**config.mk**
```make
export PLATFORM = asap7
export DESIGN_NAME = tick_mmss_counter_display_flat
export DESIGN_NICKNAME = d
export VERILOG_FILES = /design/src/rtl/tick_mmss_counter_display_pkg.sv /design/src/rtl/tick_mmss_counter_display_if.sv /design/src/rtl/tick_mmss_counter_display_seg7_decode.sv /design/src/rtl/tick_mmss_counter_display.sv /design/src/flat_wrapper.sv
export SDC_FILE = /design/constraint.sdc
export NUM_CORES = 1
export LEC_CHECK = 0
export ABC_CLOCK_PERIOD_IN_PS = 790
export BUFFER_PORTS_ARGS = -buffer_cell BUFx4_ASAP7_75t_R
export CELL_PAD_IN_SITES_DETAIL_PLACEMENT = 1
export CELL_PAD_IN_SITES_GLOBAL_PLACEMENT = 2
export CORE_ASPECT_RATIO = 0.6
export CORE_MARGIN = 2
export CORE_UTILIZATION = 40
export CORNER = TC
export CTS_BUF_LIST = BUFx16f_ASAP7_75t_R
export DETAILED_ROUTE_END_ITERATION = 8
export GPL_TIMING_DRIVEN = 0
export HOLD_SLACK_MARGIN = 2.0
export PLACE_DENSITY_LB_ADDON = 0.2
export RECOVER_POWER = 25
export SETUP_SLACK_MARGIN = 40.0
export SLEW_MARGIN = 20
export SYNTH_ARGS = -nofsm -noshare
export SYNTH_HDL_FRONTEND = slang
export SYNTH_HIERARCHICAL = 1
export SYNTH_MINIMUM_KEEP_SIZE = 0
export SYNTH_SLANG_ARGS = --single-unit
```
**constraint.sdc**
```tcl
# times in ps, capacitances in fF
create_clock -name I_CLK -period 790 [get_ports I_CLK]
set_input_delay 79 -clock I_CLK [delete_from_list [all_inputs] [get_ports I_CLK]]
set_output_delay 79 -clock I_CLK [all_outputs]
set_load 10 [all_outputs]
```
**src/rtl/tick_mmss_counter_display_pkg.sv**
```systemverilog
// ---------------------------------------------------------------------------
// tick_mmss_counter_display_pkg
// Shared constants for the mm:ss counter/display slice.
//   LO_MAX / HI_MAX : largest legal value of a units / tens digit
//   SEG_0..SEG_9    : active-low 7-segment patterns, bit order {g,f,e,d,c,b,a}
//   SEG_BLANK       : all segments off
//   AN_OFF          : all digit enables off (active-low)
//   digit_max()     : limit for a digit position (0 = s_lo .. 3 = m_hi)
// ---------------------------------------------------------------------------
package tick_mmss_counter_display_pkg;

  localparam logic [3:0] LO_MAX = 4'd9;
  localparam logic [3:0] HI_MAX = 4'd5;

  localparam logic [6:0] SEG_BLANK = 7'b1111111;
  localparam logic [6:0] SEG_0     = 7'b1000000;
  localparam logic [6:0] SEG_1     = 7'b1111001;
  localparam logic [6:0] SEG_2     = 7'b0100100;
  localparam logic [6:0] SEG_3     = 7'b0110000;
  localparam logic [6:0] SEG_4     = 7'b0011001;
  localparam logic [6:0] SEG_5     = 7'b0010010;
  localparam logic [6:0] SEG_6     = 7'b0000010;
  localparam logic [6:0] SEG_7     = 7'b1111000;
  localparam logic [6:0] SEG_8     = 7'b0000000;
  localparam logic [6:0] SEG_9     = 7'b0010000;

  localparam logic [3:0] AN_OFF = 4'b1111;

  // Odd positions (s_hi, m_hi) are tens digits and stop at 5.
  function automatic logic [3:0] digit_max(input logic [1:0] pos);
    return pos[0] ? HI_MAX : LO_MAX;
  endfunction

endpackage

```
**src/rtl/tick_mmss_counter_display_if.sv**
```systemverilog
// ---------------------------------------------------------------------------
// tick_mmss_counter_display_if
// Control inputs and display outputs of the mm:ss counter.
//   master : drives tick_in/run/up_dn/load/preset, observes bcd/wrap/an/seg
//   slave  : the counter itself
// ---------------------------------------------------------------------------
interface tick_mmss_counter_display_if;
  import tick_mmss_counter_display_pkg::*;

  logic        tick_in;
  logic        run;
  logic        up_dn;
  logic        load;
  logic [15:0] preset;
  logic [15:0] bcd;
  logic        wrap;
  logic [3:0]  an;
  logic [6:0]  seg;

  modport master (
    output tick_in, run, up_dn, load, preset,
    input  bcd, wrap, an, seg
  );

  modport slave (
    input  tick_in, run, up_dn, load, preset,
    output bcd, wrap, an, seg
  );

endinterface

```
**src/rtl/tick_mmss_counter_display_seg7_decode.sv**
```systemverilog
// ---------------------------------------------------------------------------
// seg7_decode
// Combinational BCD digit to active-low 7-segment pattern {g,f,e,d,c,b,a}.
//   bcd_i : 4-bit digit; codes 10..15 give a blank display
//   seg_o : segment drive, 0 = segment lit
// ---------------------------------------------------------------------------
module seg7_decode
  import tick_mmss_counter_display_pkg::*;
(
  input  logic [3:0] bcd_i,
  output logic [6:0] seg_o
);

  always_comb begin
    seg_o = SEG_BLANK;
    case (bcd_i)
      4'd0: seg_o = SEG_0;
      4'd1: seg_o = SEG_1;
      4'd2: seg_o = SEG_2;
      4'd3: seg_o = SEG_3;
      4'd4: seg_o = SEG_4;
      4'd5: seg_o = SEG_5;
      4'd6: seg_o = SEG_6;
      4'd7: seg_o = SEG_7;
      4'd8: seg_o = SEG_8;
      4'd9: seg_o = SEG_9;
      default: seg_o = SEG_BLANK;
    endcase
  end

endmodule

```
**src/rtl/tick_mmss_counter_display.sv**
```systemverilog
// ---------------------------------------------------------------------------
// tick_mmss_counter_display
// BCD mm:ss counter (00:00..59:59) advanced by rising edges of a divided,
// I_CLK-synchronous square wave, driving a 4-digit multiplexed display.
//   I_CLK : system clock
//   rst   : synchronous active-high reset
//   bus   : slave side of tick_mmss_counter_display_if
//           (tick_in, run, up_dn, load, preset -> bcd, wrap, an, seg)
// Parameters:
//   SCAN_DIV : I_CLK cycles each digit stays lit (2..65535)
//   SCAN_W   : width of the scan prescaler
// ---------------------------------------------------------------------------
module tick_mmss_counter_display
  import tick_mmss_counter_display_pkg::*;
#(
  parameter int SCAN_DIV = 4,
  parameter int SCAN_W   = 16
) (
  input  logic                         I_CLK,
  input  logic                         rst,
  tick_mmss_counter_display_if.slave   bus
);

  logic              tick_q;
  logic [15:0]       bcd_q;
  logic              wrap_q;
  logic [SCAN_W-1:0] scan_cnt_q, scan_cnt_d;
  logic [1:0]        scan_idx_q, scan_idx_d;
  logic [3:0]        an_q, an_d;
  logic [6:0]        seg_q, seg_d;

  logic        event_w;
  logic [15:0] preset_san;
  logic [15:0] count_d;
  logic        wrap_d;
  logic        carry;
  logic [3:0]  dig;
  logic [3:0]  lim;
  logic [3:0]  scan_digit;

  // tick_in shares I_CLK, so a plain one-cycle delay is enough for edges.
  assign event_w = bus.tick_in & ~tick_q;

  // Clamp each preset digit to its legal range.
  genvar gi;
  generate
    for (gi = 0; gi < 4; gi++) begin : g_san
      localparam logic [3:0] LIM = (gi % 2 == 1) ? HI_MAX : LO_MAX;
      assign preset_san[gi*4 +: 4] =
        (preset_san_raw(gi) > LIM) ? LIM : preset_san_raw(gi);
    end
  endgenerate

  function automatic logic [3:0] preset_san_raw(input int pos);
    return bus.preset[pos*4 +: 4];
  endfunction

  // Ripple the +1/-1 through the digits; a carry out of m_hi is the wrap.
  always_comb begin
    count_d = bcd_q;
    carry   = 1'b1;
    dig     = 4'd0;
    lim     = 4'd0;
    for (int i = 0; i < 4; i++) begin
      dig = bcd_q[i*4 +: 4];
      lim = digit_max(2'(i));
      if (carry) begin
        if (bus.up_dn) begin
          if (dig >= lim) begin
            count_d[i*4 +: 4] = 4'd0;
          end else begin
            count_d[i*4 +: 4] = dig + 4'd1;
            carry = 1'b0;
          end
        end else begin
          if (dig == 4'd0) begin
            count_d[i*4 +: 4] = lim;
          end else begin
            count_d[i*4 +: 4] = dig - 4'd1;
            carry = 1'b0;
          end
        end
      end
    end
    wrap_d = carry;
  end

  always_comb begin
    case (scan_idx_q)
      2'd0:    scan_digit = bcd_q[3:0];
      2'd1:    scan_digit = bcd_q[7:4];
      2'd2:    scan_digit = bcd_q[11:8];
      default: scan_digit = bcd_q[15:12];
    endcase
  end

  seg7_decode u_seg7_decode (
    .bcd_i (scan_digit),
    .seg_o (seg_d)
  );

  always_comb begin
    scan_cnt_d = scan_cnt_q + SCAN_W'(1);
    scan_idx_d = scan_idx_q;
    if (scan_cnt_q == SCAN_W'(SCAN_DIV - 1)) begin
      scan_cnt_d = '0;
      scan_idx_d = scan_idx_q + 2'd1;
    end
    an_d = ~(4'b0001 << scan_idx_q);
  end

  always_ff @(posedge I_CLK) begin
    if (rst) begin
      // tick_q starts high so a tick_in already high is not an edge.
      tick_q     <= 1'b1;
      bcd_q      <= '0;
      wrap_q     <= 1'b0;
      scan_cnt_q <= '0;
      scan_idx_q <= 2'd0;
      an_q       <= AN_OFF;
      seg_q      <= SEG_BLANK;
    end else begin
      tick_q     <= bus.tick_in;
      wrap_q     <= 1'b0;
      scan_cnt_q <= scan_cnt_d;
      scan_idx_q <= scan_idx_d;
      an_q       <= an_d;
      seg_q      <= seg_d;
      if (bus.load) begin
        bcd_q <= preset_san;
      end else if (event_w && bus.run) begin
        bcd_q  <= count_d;
        wrap_q <= wrap_d;
      end
    end
  end

  assign bus.bcd  = bcd_q;
  assign bus.wrap = wrap_q;
  assign bus.an   = an_q;
  assign bus.seg  = seg_q;

endmodule

```
**src/flat_wrapper.sv**
```systemverilog
// flat-port wrapper written by rule: the top's interface ports become plain ports
module tick_mmss_counter_display_flat import tick_mmss_counter_display_pkg::*;
#(
  parameter int SCAN_DIV = 4,
  parameter int SCAN_W   = 16
)
  (I_CLK, rst, bus_tick_in, bus_run, bus_up_dn, bus_load, bus_preset, bus_bcd, bus_wrap, bus_an, bus_seg);
  tick_mmss_counter_display_if bus_i ();
  input  logic I_CLK;
  input  logic rst;
  input wire logic [$bits(bus_i.tick_in)-1:0] bus_tick_in;
  input wire logic [$bits(bus_i.run)-1:0] bus_run;
  input wire logic [$bits(bus_i.up_dn)-1:0] bus_up_dn;
  input wire logic [$bits(bus_i.load)-1:0] bus_load;
  input wire logic [$bits(bus_i.preset)-1:0] bus_preset;
  output wire logic [$bits(bus_i.bcd)-1:0] bus_bcd;
  output wire logic [$bits(bus_i.wrap)-1:0] bus_wrap;
  output wire logic [$bits(bus_i.an)-1:0] bus_an;
  output wire logic [$bits(bus_i.seg)-1:0] bus_seg;
  assign bus_i.tick_in = bus_tick_in;
  assign bus_i.run = bus_run;
  assign bus_i.up_dn = bus_up_dn;
  assign bus_i.load = bus_load;
  assign bus_i.preset = bus_preset;
  assign bus_bcd = bus_i.bcd;
  assign bus_wrap = bus_i.wrap;
  assign bus_an = bus_i.an;
  assign bus_seg = bus_i.seg;
  tick_mmss_counter_display #(.SCAN_DIV(SCAN_DIV), .SCAN_W(SCAN_W)) u_core (.I_CLK(I_CLK), .rst(rst), .bus(bus_i));
endmodule
```
==> qor.csv <==
stage,metric,value,unit
clock_tree,clk_path_buf_depth,2,
timing,rsz0062_at_grt,no,
clock_tree,root_buffer,BUFx16f,
pwr,p_int,0.000149,W
clock_tree,cts-buffers-inserted,5,
setup_path,reg2reg_from,u_core/scan_idx_q[1]$_SDFFE_PP0P_,
detailed_routing,drcViolationCount,0,
placed_design,dpl.hpwl,840,um
setup_path,worstPathRequired,826,ps
clock_tree,hold_buffers,0,
clock_tree,ctsResizeCount,0,
detailed_routing,ant_nets,0,
detailed_routing,first_pass_iters,4,
global_route,overflow,0,
timing,clock.fmax,3220,MHz
synth,synth_seq_cells,47,
synth,avgSynthCellArea,0.123,um^2
timing,worst_slew_pin_slew,82.5,ps
timing,fin_tns_setup,0,ps
worst_hold_path,min_to,u_core/scan_cnt_q[4]$_SDFF_PP0_,
pwr,switching_share,30.9,%
timing,fin_skew,3.10,ps
floorplanning,initial_core_util,42.3,%
clock_tree,cts_setup_buffers,0,
timing,finalCriticalPeriod,310,ps
setup_path,cp.arrival,347,ps
layout,drive_above_1_share,41.9,%
detailed_routing,drt_iter0_markers,80,
timing,finalHoldViolCount,0,
pwr,p_leak,49.0,nW
synth,syn-num-nets,391,
floorplanning,die_x,17.7,um
synth,synth_warnings,34,
worst_hold_path,min_path_type,reg2reg,
detailed_routing,totalWireLength,1.06,mm
layout,final_cell_mix,"DFFHQNx1, INVx1, BUFx4",
layout,fin_util,49.8,%
timing,slew_viol_final,0,
synth,synth_area,45.2,um^2
worst_hold_path,hold_start,u_core/scan_cnt_q[4]$_SDFF_PP0_,
timing,period_share,39.3,%
clock_tree,clkSinkCount,47,
global_route,grt.total_usage,5.90,%
layout,layout_commonest_cell,DFFHQNx1,
placed_design,portBuffers,48,
setup_path,path_class,reg2reg,
setup_path,path_max_fanout,9,
pwr,power.share.combinational,29.9,%
pwr,clkPwrFrac,33.8,%
worst_hold_path,hold-path-cell-count,2,
timing,slew-limit-headroom,74.2,%
clock_tree,clock_latency,42,ps
synth,ys_types,45,
floorplanning,fp.coreArea,107,um^2
pwr,peakVddDrop,1.27,mV
layout,final_area,53.3,um^2
placed_design,gp_congestion,0.546,
setup_path,worst_setup_path_start_kind,register,
detailed_routing,vias,3416,
synth,synth_cells,369,
setup_path,endpoint_kind,register,
global_route,grt_pass1_wl,1.68,mm
outcome,status,"finished, final reports clean",
pwr,p_sw,0.0000670,W
clock_tree,clk_pin_slew,12,ps
pwr,seq_power_share,36.3,%
floorplanning,ios,50,
synth,ys_seq_area_share,30.3,%
layout,syn2layout_area_growth,17.8,%
global_route,grt_max_degree,15,
global_route,first_global_vias,3250,
placed_design,dpl_cell_area,51.8,um^2
job,drv_cap,0,
floorplanning,fp.dieArea,217,um^2
layout,insertedDiodeCount,0,
timing,report.final.setup_viol,0,
pwr,power.density,4060,nW/um^2
clock_tree,cts_tree,built,
setup_path,regToRegSetupSlack,480,ps
clock_tree,h-tree-depth,2,
setup_path,ff2ff_path_depth,8,
floorplanning,rows,29,
detailed_routing,vias_per_cell,7.07,
floorplanning,die_h,12.2,um
setup_path,r2r_end,u_core/bus.seg[4]$_SDFF_PP1_,
synth,async_flop_share,0,%
layout,nets,446,
detailed_routing,avgRoutedWirePerCell,2.19,um
synth,synth_ff_type,DFFHQNx1,
==> sequential cells by signal, indices dropped and copies added (netlist names) <==
| register | cells |
|---|---|
| u_core/bus.wrap | 1 |
| u_core/tick_q | 1 |
| u_core/bus.an | 4 |
| u_core/scan_idx_q | 2 |
| u_core/scan_cnt_q | 16 |
| u_core/bus.bcd | 16 |
| u_core/bus.seg | 7 |
==> Yosys cell counts, types with 2 or more instances <==
cell / n / area [um^2]
XNOR2x2: 8 / 1.28
AND3x1: 17 / 1.49
BUFx6f: 3 / 0.437
AO32x1: 2 / 0.233
XOR2x2: 6 / 0.962
AOI221x1: 2 / 0.408
NOR2x1: 18 / 1.57
AND2x4: 3 / 0.437
OR4x1: 3 / 0.306
OR2x2: 20 / 1.75
OA211x2: 12 / 1.40
BUFx2: 22 / 1.60
AO221x1: 3 / 0.437
OAI21x1: 4 / 0.467
AOI211x1: 5 / 0.875
BUFx4f: 2 / 0.233
AND2x2: 15 / 1.31
NAND3x1: 2 / 0.321
OA222x2: 2 / 0.350
AO21x1: 33 / 2.89
NAND2x1: 24 / 2.10
OR3x1: 21 / 1.84
AOI22x1: 2 / 0.292
INVx1: 37 / 1.62
AOI21x1: 11 / 1.28
OAI22x1: 2 / 0.292
DFFHQNx1: 47 / 13.7
AND4x1: 7 / 0.714
OA21x2: 17 / 1.74
OA31x2: 2 / 0.437
AND5x1: 3 / 0.350
==> worst max path at each step <==
stage	from	to	slack (ps)	cells past startpoint
after floorplan	u_core/bus.bcd[2]$_SDFFE_PP0P_	u_core/bus.bcd[8]$_SDFFE_PP0P_	469	6
after global placement	bus_up_dn	u_core/bus.bcd[8]$_SDFFE_PP0P_	461	7
after detailed placement	bus_up_dn	u_core/bus.bcd[8]$_SDFFE_PP0P_	463	7
after CTS	u_core/scan_idx_q[1]$_SDFFE_PP0P_	u_core/bus.seg[4]$_SDFF_PP1_	480	8
after global routing	u_core/scan_idx_q[1]$_SDFFE_PP0P_	u_core/bus.seg[4]$_SDFF_PP1_	466	8
final	u_core/scan_idx_q[1]$_SDFFE_PP0P_	u_core/bus.seg[4]$_SDFF_PP1_	480	8
==> critical path, cell delays in order, from the launching register on <==
cell and delay, ps:
DFFHQNx1 49, BUFx2 32, INVx1 25, OA211x2 45
AO21x1 49, AND2x4 38, AO21x1 23, OR2x2 23
OR2x2 22
==> power by group through the flow <==
stage | Sequential [W] | Clock (W) | Combinational, W
2_1_floorplan | 0.0000801 | 0 | 0.0000526
3_3_place_gp | 0.0000804 | 0 | 0.0000655
3_5_place_dp | 0.0000804 | 0 | 0.0000659
4_1_cts | 0.0000787 | 0.0000741 | 0.0000661
5_1_grt | 0.0000788 | 0.0000760 | 0.0000674
6_report | 0.0000786 | 0.0000731 | 0.0000648
==> final cells by class <==
class	count	area (um^2)
Clock buffer	5	1.60
Sequential cell	47	13.7
Buffer	28	2.36
Inverter	39	1.79
Clock inverter	3	0.190
Fill cell	755	53.7
Tap cell	58	1.69
Multi-Input combinational cell	255	27.4
Timing Repair Buffer	48	4.55
==> per-stage QoR <==
stage,hold slack (ps),power (W),std cells,worst slack [ps]
floorplan,66.1,0.000133,369,469
global placement,69.0,0.000146,475,461
detailed placement,69.4,0.000146,475,463
CTS,69.4,0.000219,483,480
global route,70.9,0.000222,483,466
finish,69.5,0.000217,483,480
==> logic make-up after synthesis <==
group / count (synthesis) / synth area share (%)
xor+xnor: 14 / 4.96
flops: 47 / 30.3
compound gates: 101 / 26.2
simple gates: 140 / 29.4
buf+inv: 67 / 9.19
==> routing by layer <==
metal  vias up  wire (um)  global-route usage (%)
M4          31         76                    2.20
M5           0         25                    1.15
M1        1375          -                       -
M3         133        457                    10.6
M7           -          0                       0
M2        1877        499                    14.6
M6           0          0                       0
Note: power is estimated with default switching activity, not from simulation.
